## config.mk

```make
export PLATFORM = ihp-sg13g2
export DESIGN_NAME = if_fetch_buf
export DESIGN_NICKNAME = d
export VERILOG_FILES = /design/src/rtl/if_fetch_buf_pkg.sv /design/src/rtl/if_fifo.sv /design/src/rtl/if_fetch_buf.sv
export SDC_FILE = /design/constraint.sdc
export NUM_CORES = 1
export LEC_CHECK = 0
export BUFFER_PORTS_ARGS = -buffer_cell sg13g2_buf_4
export CORE_ASPECT_RATIO = 1.75
export CORE_MARGIN = 24
export CORE_UTILIZATION = 35
export CTS_CLUSTER_DIAMETER = 40
export DETAILED_ROUTE_END_ITERATION = 7
export HOLD_SLACK_MARGIN = 0.06
export PLACE_DENSITY_LB_ADDON = 0.2
export SYNTH_ARGS = -nofsm -noshare
export SYNTH_HDL_FRONTEND = slang
export SYNTH_HIERARCHICAL = 1
export SYNTH_SLANG_ARGS = --single-unit
```

## constraint.sdc

```tcl
create_clock -name clk_if -period 1.3 [get_ports clk_if]
set_input_delay 0.13 -clock clk_if [delete_from_list [all_inputs] [get_ports clk_if]]
set_output_delay 0.13 -clock clk_if [all_outputs]
set_load 0.01 [all_outputs]
```

## src/rtl/if_fetch_buf_pkg.sv

```systemverilog
// if_fetch_buf_pkg: shared constants and the fetch-entry type
// for the instruction-fetch buffer and its prefetch FIFO.
package if_fetch_buf_pkg;

  localparam int unsigned ADDR_W_DEF   = 14;
  localparam int unsigned DEPTH_DEF    = 2;
  localparam logic [31:0] NOP_INST_DEF = 32'h0000_0013;

  typedef struct packed {
    logic [31:0] pc;
    logic [31:0] inst;
    logic        misalign;
  } fetch_ent_t;

endpackage

```

## src/rtl/if_fifo.sv

```systemverilog
// if_fifo: synchronous prefetch FIFO with clear, push/pop, count,
// full/empty. Ports: clk_i, rst_ni, clr_i, push_i, pop_i, data_i,
// head_o, count_o, full_o, empty_o. Reset is synchronous active-low.
module if_fifo
  import if_fetch_buf_pkg::*;
#(
  parameter int unsigned DEPTH = DEPTH_DEF,
  localparam int unsigned PW   = $clog2(DEPTH),
  localparam int unsigned CW   = PW + 1
) (
  input  logic          clk_i,
  input  logic          rst_ni,
  input  logic          clr_i,
  input  logic          push_i,
  input  logic          pop_i,
  input  fetch_ent_t    data_i,
  output fetch_ent_t    head_o,
  output logic [CW-1:0] count_o,
  output logic          full_o,
  output logic          empty_o
);

  localparam logic [CW-1:0] FULL_C = CW'(DEPTH);

  fetch_ent_t    mem_q [DEPTH];
  logic [PW-1:0] rd_q, rd_d;
  logic [PW-1:0] wr_q, wr_d;
  logic [CW-1:0] cnt_q, cnt_d;
  logic          do_push, do_pop;

  assign empty_o = (cnt_q == '0);
  assign full_o  = (cnt_q == FULL_C);
  assign count_o = cnt_q;
  assign head_o  = mem_q[rd_q];

  assign do_pop  = pop_i & ~empty_o;
  assign do_push = push_i & ~full_o;

  always_comb begin
    rd_d  = rd_q;
    wr_d  = wr_q;
    cnt_d = cnt_q;
    if (do_pop)  rd_d = rd_q + PW'(1);
    if (do_push) wr_d = wr_q + PW'(1);
    unique case ({do_push, do_pop})
      2'b10:   cnt_d = cnt_q + CW'(1);
      2'b01:   cnt_d = cnt_q - CW'(1);
      default: cnt_d = cnt_q;
    endcase
  end

  always_ff @(posedge clk_i) begin
    if (!rst_ni || clr_i) begin
      rd_q  <= '0;
      wr_q  <= '0;
      cnt_q <= '0;
    end else begin
      rd_q  <= rd_d;
      wr_q  <= wr_d;
      cnt_q <= cnt_d;
    end
  end

  // Storage needs no reset: empty_o masks stale entries.
  always_ff @(posedge clk_i) begin
    if (do_push) mem_q[wr_q] <= data_i;
  end

endmodule

```

## src/rtl/if_fetch_buf.sv

```systemverilog
// if_fetch_buf: fetch stage between PC and decode. Issues IROM word
// reads (1-cycle latency), buffers {pc, inst} in if_fifo, hands the
// head to decode via valid/ready, back-pressures PC via pc_adv_o,
// and discards buffered/in-flight work on flush_i.
// Ports: clk_if, rst_if_n (sync, active-low), pc_i, pc_adv_o,
// flush_i, irom_req_o, irom_addr_o, irom_rdata_i, inst_valid_o,
// inst_o, inst_pc_o, inst_ready_i.
// Macro IF_MISALIGN_CHK_EN: misaligned pc yields a flagged NOP entry
// instead of an IROM read, and adds output inst_misalign_o.
module if_fetch_buf
  import if_fetch_buf_pkg::*;
#(
  parameter int unsigned ADDR_W   = ADDR_W_DEF,
  parameter int unsigned DEPTH    = DEPTH_DEF,
  parameter logic [31:0] NOP_INST = NOP_INST_DEF
) (
  input  logic              clk_if,
  input  logic              rst_if_n,
  input  logic [31:0]       pc_i,
  output logic              pc_adv_o,
  input  logic              flush_i,
  output logic              irom_req_o,
  output logic [ADDR_W-1:0] irom_addr_o,
  input  logic [31:0]       irom_rdata_i,
  output logic              inst_valid_o,
  output logic [31:0]       inst_o,
  output logic [31:0]       inst_pc_o,
`ifdef IF_MISALIGN_CHK_EN
  output logic              inst_misalign_o,
`endif
  input  logic              inst_ready_i
);

  localparam int unsigned CW = $clog2(DEPTH) + 1;
  localparam logic [CW:0] DEPTH_C = (CW + 1)'(DEPTH);

  logic          inflight_q, inflight_d;
  logic          drop_q, drop_d;
  logic          mis_q, mis_d;
  logic [31:0]   req_pc_q, req_pc_d;

  logic [CW-1:0] count;
  logic [CW:0]   occ;
  logic          full, empty;
  logic          issue, misal;
  logic          push, pop;
  fetch_ent_t    head, push_ent;

  // Occupancy counts in-flight reads so the FIFO can never overflow;
  // a same-cycle pop deliberately does not free room.
  assign occ   = {1'b0, count} + {{CW{1'b0}}, inflight_q};
  assign issue = rst_if_n & ~flush_i & (occ < DEPTH_C);

`ifdef IF_MISALIGN_CHK_EN
  assign misal = (pc_i[1:0] != 2'b00);
`else
  assign misal = 1'b0;
`endif

  assign irom_req_o  = issue & ~misal;
  assign pc_adv_o    = irom_req_o;
  assign irom_addr_o = pc_i[ADDR_W+1:2];

  // A misaligned slot rides the in-flight path so at most one
  // entry enters the FIFO per cycle.
  assign push     = inflight_q & ~drop_q & ~flush_i;
  assign pop      = inst_valid_o & inst_ready_i & ~flush_i;
  assign push_ent = '{pc:       req_pc_q,
                      inst:     mis_q ? NOP_INST : irom_rdata_i,
                      misalign: mis_q};

  always_comb begin
    inflight_d = issue;
    mis_d      = issue & misal;
    req_pc_d   = issue ? pc_i : req_pc_q;
    drop_d     = flush_i & inflight_q;
  end

  always_ff @(posedge clk_if) begin
    if (!rst_if_n) begin
      inflight_q <= 1'b0;
      drop_q     <= 1'b0;
      mis_q      <= 1'b0;
      req_pc_q   <= '0;
    end else begin
      inflight_q <= inflight_d;
      drop_q     <= drop_d;
      mis_q      <= mis_d;
      req_pc_q   <= req_pc_d;
    end
  end

  if_fifo #(
    .DEPTH (DEPTH)
  ) u_fifo (
    .clk_i   (clk_if),
    .rst_ni  (rst_if_n),
    .clr_i   (flush_i),
    .push_i  (push),
    .pop_i   (pop),
    .data_i  (push_ent),
    .head_o  (head),
    .count_o (count),
    .full_o  (full),
    .empty_o (empty)
  );

  assign inst_valid_o = ~empty;
  assign inst_o       = empty ? NOP_INST : head.inst;
  assign inst_pc_o    = empty ? 32'h0 : head.pc;

`ifdef IF_MISALIGN_CHK_EN
  assign inst_misalign_o = ~empty & head.misalign;
`else
  logic unused_mis;
  assign unused_mis = head.misalign;
`endif

  a_no_ovf: assert property (@(posedge clk_if) disable iff (!rst_if_n)
    !(push && full));

endmodule

```

# Yosys cells after proc, flatten, opt, wreduce, memory -nomap -nowiden
# Memory sizes are Yosys's and may differ from the RTL's. A register that Yosys moved wholly into a read port is not among the register bits.
# Index checks and enable logic that the tools add are counted.
# Widths: inputs -> output; s select.
# op_classes
n_addsub,5
n_lt_le_gt_ge,1
eq_ne,3
n_mux,7
bitwise_logic,13
n_reduce_logical,4
# op_table
cell,count
$mux 32,2
$and 1x1->1,9
$eq 2x2->1 const B,2
$mux 1,4
$not 1->1,4
$pmux 2 s2,1
$add 2x1->3,1
$lt 3x2->1 const B,1
$add 1x1->1 const B,2
$add 2x1->2 const B,1
$eq 2x1->1 const B,1
$logic_not 2->1,1
$reduce_bool 2->1,1
$sub 2x1->2 const B,1
$logic_not 1->1,1
$logic_or 1x1->1,1
# word_totals
regBits,38
ramBits,128
in_bits,68
output_inout_bits,81
wordCells,40
mem_count,1
# memory_table
name,words,width,read_ports,rd_ports_with_merged_regs,write_ports,line_no,rtl
u_fifo.mem_q,2,64,1,1,1,if_fifo.sv:25,fetch_ent_t mem_q [DEPTH];

# Longest topological paths before layout
# Gate-level depths: netlist of run 1.
# depth
ltp_word,7
depth_mapped,8
depth_no_buf,5

# By module
# Netlist of run 1, hierarchy kept.
# modules_own_cells
module,instances,cells_per_inst,area_each_um2,seq_area_each_um2
if_fifo,1,381,10813.8,6613.5
if_fetch_buf,1,239,3810.2,1665.6

# Worst setup path before layout of run 1
# OpenSTA, ideal clock, no wires.
# synth_path
path_kind,register to register
start,reg inflight_q
end,mem u_fifo/mem_q[0][33] (netlist name)
setup_time_ps,122
t_arrival_ps,961
required_time_ps,1178
setup_slack_ps,218
stages_incl_launch_ff,9
n_path_buf,3
period_less_slack_ps,1082
cell_sequence,dfrbpq_1 -> inv_1 -> nor3_1 -> buf_2 -> inv_1 -> nor3_2 -> buf_8 -> buf_8 -> mux2_1
# synth_between
elab_chain_cells,5
# synth_lines
item,line_no,rtl
from (decl),if_fetch_buf.sv:37,"logic inflight_q, inflight_d;"
from (signal assigned),if_fetch_buf.sv:86,inflight_q <= inflight_d;
$and 1x1->1 (2 in a row),if_fetch_buf.sv:66,assign push = inflight_q & ~drop_q & ~flush_i;
via push,if_fetch_buf.sv:46,"logic push, pop;"
$and 1x1->1,if_fifo.sv:37,assign do_push = push_i & ~full_o;
$mux 1,if_fifo.sv:66,if (do_push) mem_q[wr_q] <= data_i;
$mux 1 (implied by the code),if_fifo.sv:66,
to (decl),if_fifo.sv:25,
# The timed path passes the listed nets, and every way through them passes these cells.

==> results.tsv, run 1 <==
metric	value	unit
power.switching_fraction	15.3	%
die_area	63900	um^2
min_path_type	primary input to register	
drv.max_cap_violation_count	0	
worst-path-buf-inv	4	
wl	26.8	mm
critPathMaxFanout	7	
power.net_switching	2.23	mW
leakage_power_total	1400	nW
rr_startpoint	u_fifo/count_o[0]$_SDFFE_PP0P_	
endpoint_kind	primary output	
tns	-1.26	ps
failed_checks	fanout limit, setup timing	
setup.reg_to_reg.worst_slack	110	ps
clk_path_buf_depth	3	
fill_count	2203	
global_route.usage.total	5.70	%
clock-skew-final	3.27	ps
outcome	finished with violations	
post_dp_cell_area	17900	um^2
placedCellCount	940	
taps	0	
clkLatencyLatePin	370	ps
timing.critical_path.max_delay_family	buffers and inverters	
number_of_max_fanout_violations_in_the_final_report	1	
start_util	35.6	%
std_cell_rows	70	
design.final.nets	1143	
tritoncts	built	
average_cell_area_after_synthesis	23.6	um^2
slew_headroom	85.6	%
syn-instance-count	614	
startpoint_class_of_the_critical_path	register	
drt_iter0_drc	156	
utilization_after_layout	52.8	%
via_count_of_the_first_global_routing_pass	6110	
worstSetupPathType	register to primary output	
critPathSlowestCell	sg13g2_dfrbpq_2	
ir_worst_vdd	8.94	mV
worst_pin_slew	361	ps
sequentialPowerShare	53.9	%
placeable_core_region	40600	um^2
io_buffer_count	148	
period_utilization_post_route	100	%
wl_per_cell	24.8	um
tritoncts_num_sinks	167	
worstPathArrival	1170	ps
timing.fmax	768	MHz
crit_path_max_incr_delay	210	ps
die_y	317	um
period_minus_slack	1300	ps
setup.worst_path.end	inst_o[18]	
postLayoutCellArea	21500	um^2
via_per_inst	4.79	
route.detailed.drc	0	
cts-htree-levels	5	
reg2reg_to	u_fifo/mem_q[0][49]$_DFFE_PP_	
residual_overflow_from_global_routing	0	
setup_repair_after_global_routing_missed_its_margin	true	
critPathMostFrequentCell	sg13g2_buf_4	
die_w	202	um
post-route-worst-setup-slack	-1.26	ps
cts.reportedPaths.clkPinSlew	30	ps
grt_antenna_before_repair	0	
power_frac_clock	36.8	%
worstRegToRegCells	7	
comb_power_share	9.3	%
required	1170	ps
setup_viol_count_final	1	
largest_net_degree_at_the_start_of_global_routing	17	
ant_nets	0	
cell_chosen_for_the_clock_root	sg13g2_buf_8	
post-dp-hpwl	20.3	mm
num_antenna_cells	0	
ratio_of_cells_with_drive_above_1_in_the_final_layout	29.4	%
internal_power	12.3	mW
final_hold_violation_count	0	
grt_pass1_wl	41.8	mm
worstSetupPathDepth	6	
p_per_area	679	nW/um^2
ioPinCount	149	
clock_buffer_count_from_cts	49	
flow.area_growth_from_synthesis	48.3	%
path_cells	buf_8 -> buf_16 -> buf_4 -> mux2_1 -> nor2b_2 -> buf_4	
via_count	5176	
final_count_of_pins_violating_max_slew	0	
yosysWarningCount	4	
post_layout_nonfiller_instances	1080	
drt_first_pass_iters	4	
synth.cell_area	14500	um^2
gp_congestion	0.504	
## flip-flops by register name, indices dropped and copies added (netlist names), named ones only
name,flops
u_fifo/wr_q,1
drop_q,1
u_fifo/mem_q,128
inflight_q,1
u_fifo/count_o,2
u_fifo/rd_q,1
req_pc_q,32
## repair_timing
action,4_1_cts,5_1_grt
pin swaps,1,1
endpoints found under the hold margin,102,0
setup buffers,8,11
gates cloned,0,0
hold buffers,65,0
setup endpoints to repair,107,168
gates resized for setup,59,78
## per-stage QoR
stage / hold WS (ps) / power, mW / setup WS (ps)
finish: 182 / 14.6 / -1.26
global route: 175 / 15.1 / -83.2
CTS: 153 / 14.6 / -44.3
detailed placement: 297 / 9.02 / -17.7
global placement: 293 / 9.01 / 9.23
floorplan: 226 / 8.67 / 218
## cells in the final DEF, fill, tap and decap left out, types with 2 or more instances in the layout
cell / n
sg13g2_mux2_1: 221
sg13g2_tiehi: 167
sg13g2_dfrbpq_1: 164
sg13g2_buf_4: 138
sg13g2_buf_8: 78
sg13g2_and2_1: 66
sg13g2_dlygate4sd3_1: 65
sg13g2_nor2b_2: 52
sg13g2_buf_1: 36
sg13g2_buf_16: 21
sg13g2_buf_2: 14
sg13g2_inv_1: 11
sg13g2_nor2b_1: 9
sg13g2_or2_1: 4
sg13g2_mux2_2: 4
sg13g2_a21oi_1: 4
sg13g2_nand2b_1: 3
sg13g2_nor2_1: 3
sg13g2_dfrbpq_2: 3
sg13g2_nor3_2: 2
sg13g2_nand3_1: 2
sg13g2_o21ai_1: 2
sg13g2_nand3b_1: 2
## metal layers
layer   vias to the layer above  global-route usage (%)  wire (um)
Metal3                        6                    9.17      11900
Metal4                        0                       0         21
Metal2                     2208                    14.1      14900
Metal5                        -                       0          0
Metal1                     2962                       -          -
## power groups by stage
stage | logic [mW] | clock network [mW] | registers, mW
2_1_floorplan | 0.834 | 0 | 7.84
3_3_place_gp | 1.10 | 0 | 7.90
3_5_place_dp | 1.11 | 0 | 7.91
4_1_cts | 1.30 | 5.47 | 7.85
5_1_grt | 1.47 | 5.71 | 7.89
6_report | 1.35 | 5.36 | 7.84
## tightest hold or removal path: stages
cell	delay, ps
sg13g2_buf_4	60
sg13g2_inv_1	30
sg13g2_nor3_1	80
sg13g2_o21ai_1	70
sg13g2_xor2_1	100
sg13g2_nor2_1	40
## worst min-delay path by stage
stage	startpoint	endpoint	slack [ps]	depth (start not counted)
after floorplan	flush_i	drop_q$_SDFF_PN0_	230	1
after global placement	inflight_q$_SDFF_PN0_	drop_q$_SDFF_PN0_	290	1
after detailed placement	inflight_q$_SDFF_PN0_	drop_q$_SDFF_PN0_	300	1
after CTS	inst_ready_i	register	150	6
after global routing	rst_if_n	req_pc_q[31]$_SDFFE_PN0P_	180	4
final	inst_ready_i	register	180	6
## cell type report
type	instances	area, um^2	area share [%]
sequential	167	8190	38.2
clock inverter	7	38.1	0.178
timing repair buffer	303	4740	22.1
multi-input combinational	382	5750	26.8
clock buffer	49	1500	7.01
inverter	5	29.0	0.135
tie	167	1210	5.65
No activity file was read; power rests on OpenSTA's default activity.
==> run 2, diff against run 1 <==
--- a/config.mk
+++ b/config.mk
@@ -12,7 +12,7 @@
 export CTS_CLUSTER_DIAMETER = 40
 export DETAILED_ROUTE_END_ITERATION = 7
 export HOLD_SLACK_MARGIN = 0.06
-export PLACE_DENSITY_LB_ADDON = 0.2
+export PLACE_DENSITY = 0.64
 export SYNTH_ARGS = -nofsm -noshare
 export SYNTH_HDL_FRONTEND = slang
 export SYNTH_HIERARCHICAL = 1
==> run 2 against run 1 <==
Effect of this change: the run still ends with fanout limit, setup timing unresolved; hold slack lost 79 ps; first-iteration DRC count fell by 6.4%; cell area is 1.3% higher; largest cell class unchanged; highest routed layer unchanged.
==> results.tsv, run 2 (synthesis results as in run 1) <==
metric	value	unit
outcome	finished with violations	
failed_checks	fanout limit, setup timing	
min_path_type	primary input to register	
drv.max_cap_violation_count	0	
required	1170	ps
die_y	317	um
ant_nets	0	
final_count_of_pins_violating_max_slew	0	
placeable_core_region	40600	um^2
worstPathArrival	1190	ps
clk_path_buf_depth	3	
worstSetupPathType	register to primary output	
start_util	35.6	%
hold_path.startpoint	rst_if_n	
drt_iter0_drc	146	
final_hold_violation_count	0	
worstRegToRegCells	6	
via_count_of_the_first_global_routing_pass	5931	
most_flops_register	u_fifo/mem_q	
flow.area_growth_from_synthesis	50.3	%
setup_repair_after_global_routing_missed_its_margin	true	
clock_buffer_count_from_cts	49	
reg2reg_to	u_fifo/mem_q[1][22]$_DFFE_PP_	
clkLatencyLatePin	370	ps
cell_chosen_for_the_clock_root	sg13g2_buf_8	
grt_antenna_before_repair	0	
num_antenna_cells	0	
design.final.nets	1149	
std_cell_rows	70	
number_of_cells_on_the_worst_hold_path	3	
critPathSlowestCell	sg13g2_dfrbpq_2	
timing.critical_path.max_delay_family	buffers and inverters	
tns	-45.8	ps
residual_overflow_from_global_routing	0	
leakage_power_total	1400	nW
setup_viol_count_final	8	
worst-path-buf-inv	3	
layout_commonest_cell	sg13g2_mux2_1	
via_per_inst	4.82	
post_layout_nonfiller_instances	1086	
path_cells	buf_2 -> buf_8 -> mux2_1 -> nor2b_2 -> buf_8	
critPathMostFrequentCell	sg13g2_buf_8	
total_power	14.6	mW
taps	0	
die_w	202	um
placedCellCount	941	
final_cell_mix	sg13g2_mux2_1, sg13g2_tiehi, sg13g2_dfrbpq_1, sg13g2_buf_4, sg13g2_buf_8	
io_buffer_count	148	
ir_worst_vdd	10.1	mV
setup.reg_to_reg.worst_slack	120	ps
rr_startpoint	u_fifo/count_o[1]$_SDFFE_PP0P_	
number_of_max_fanout_violations_in_the_final_report	1	
post-dp-hpwl	20.4	mm
startpoint_class_of_the_critical_path	register	
largest_net_degree_at_the_start_of_global_routing	17	
worst_pin_slew	320	ps
post_dp_cell_area	17800	um^2
period_utilization_post_route	101	%
grt_pass1_wl	41.8	mm
ratio_of_cells_with_drive_above_1_in_the_final_layout	30.2	%
gp_congestion	0.506	
largest_register_ff_count	128	
hold-path-endpoint	req_pc_q[5]$_SDFFE_PN0P_	
cts.reportedPaths.clkPinSlew	30	ps
cts-htree-levels	5	
fill_count	2132	
pre_cts_slack	8.38	ps
tritoncts_num_sinks	167	
drt_first_pass_iters	4	
post-route-worst-setup-slack	-17.5	ps
slew_headroom	87.2	%
via_count	5232	
route.detailed.drc	0	
postLayoutCellArea	21700	um^2
timing.fmax	759	MHz
die_area	63900	um^2
period_minus_slack	1320	ps
global_route.usage.total	5.70	%
tritoncts	built	
endpoint_kind	primary output	
crit_path_max_incr_delay	240	ps
clock-skew-final	10.6	ps
wl_per_cell	24.9	um
p_per_area	670	nW/um^2
ioPinCount	149	
wl	27.1	mm
critPathMaxFanout	5	
==> run 2: cell count changes in the layout (fill, tap and decap cells not counted) <==
cell	change
sg13g2_buf_16	+8
sg13g2_buf_2	+4
sg13g2_buf_4	-1
sg13g2_buf_8	-5
sg13g2_nor2b_1	-5
sg13g2_nor2b_2	+5
==> run 2: worst max-delay path by stage <==
stage                     startpoint  cells past startpoint                             to  slack [ps]
3_5_place_dp   inflight_q$_SDFF_PN0_                      7  u_fifo/mem_q[0][26]$_DFFE_PP_           8
2_1_floorplan  inflight_q$_SDFF_PN0_                      8  u_fifo/mem_q[0][33]$_DFFE_PP_         220
5_1_grt                     register                      5                   inst_pc_o[2]        -120
3_3_place_gp   inflight_q$_SDFF_PN0_                      7  u_fifo/mem_q[0][31]$_DFFE_PP_          50
6_report                    register                      5                  inst_pc_o[28]         -20
4_1_cts                     register                      5                      inst_o[1]         -60
==> run 2: metrics by stage <==
step,hold slack [ps],util (%)
2_1_floorplan,226,-
3_3_place_gp,292,43.8
3_5_place_dp,297,43.8
4_1_cts,87.3,51.8
5_1_grt,87.9,53.5
6_report,103,53.5
==> run 2: report_power, final <==
| part | total [mW] | internal, mW | switching (mW) |
|---|---|---|---|
| logic | 1.37 | 1.01 | 0.358 |
| registers | 7.85 | 7.67 | 0.183 |
| clock network | 5.35 | 3.66 | 1.68 |
==> run 2: routing by layer <==
metal	up-vias	share of wire, %	wire length, um	GRT usage (%)
Metal5	-	0	0	0
Metal4	0	0.081	22	0
Metal3	12	43	11500	8.77
Metal2	2229	57	15500	14.7
Metal1	2991	-	-	-
==> run 2: what timing repair did <==
item                       4_1_cts  5_1_grt
gates cloned                     0        0
hold buffers                    65        0
hold endpoints to repair       102        0
resized for setup               76       85
setup buffers                   11       14
pin swaps                        2        2
setup endpoints to repair       67      141
==> run 2: cell type report <==
type,instances,area (um^2),share of cell area [%]
flip-flops and latches,167,8190,37.7
multi-input cells,382,5760,26.5
repair buffers,309,5010,23.0
clock buffers,49,1500,6.92
tie cells,167,1210,5.57
clock inverters,7,38.1,0.175
inverters,5,29.0,0.134
==> run 2: worst min-delay path: cells and delay by family <==
kind	cells	cell delay, ps
AND/OR/NAND/NOR	1	90
buffers and inverters	1	90
multiplexers	1	120
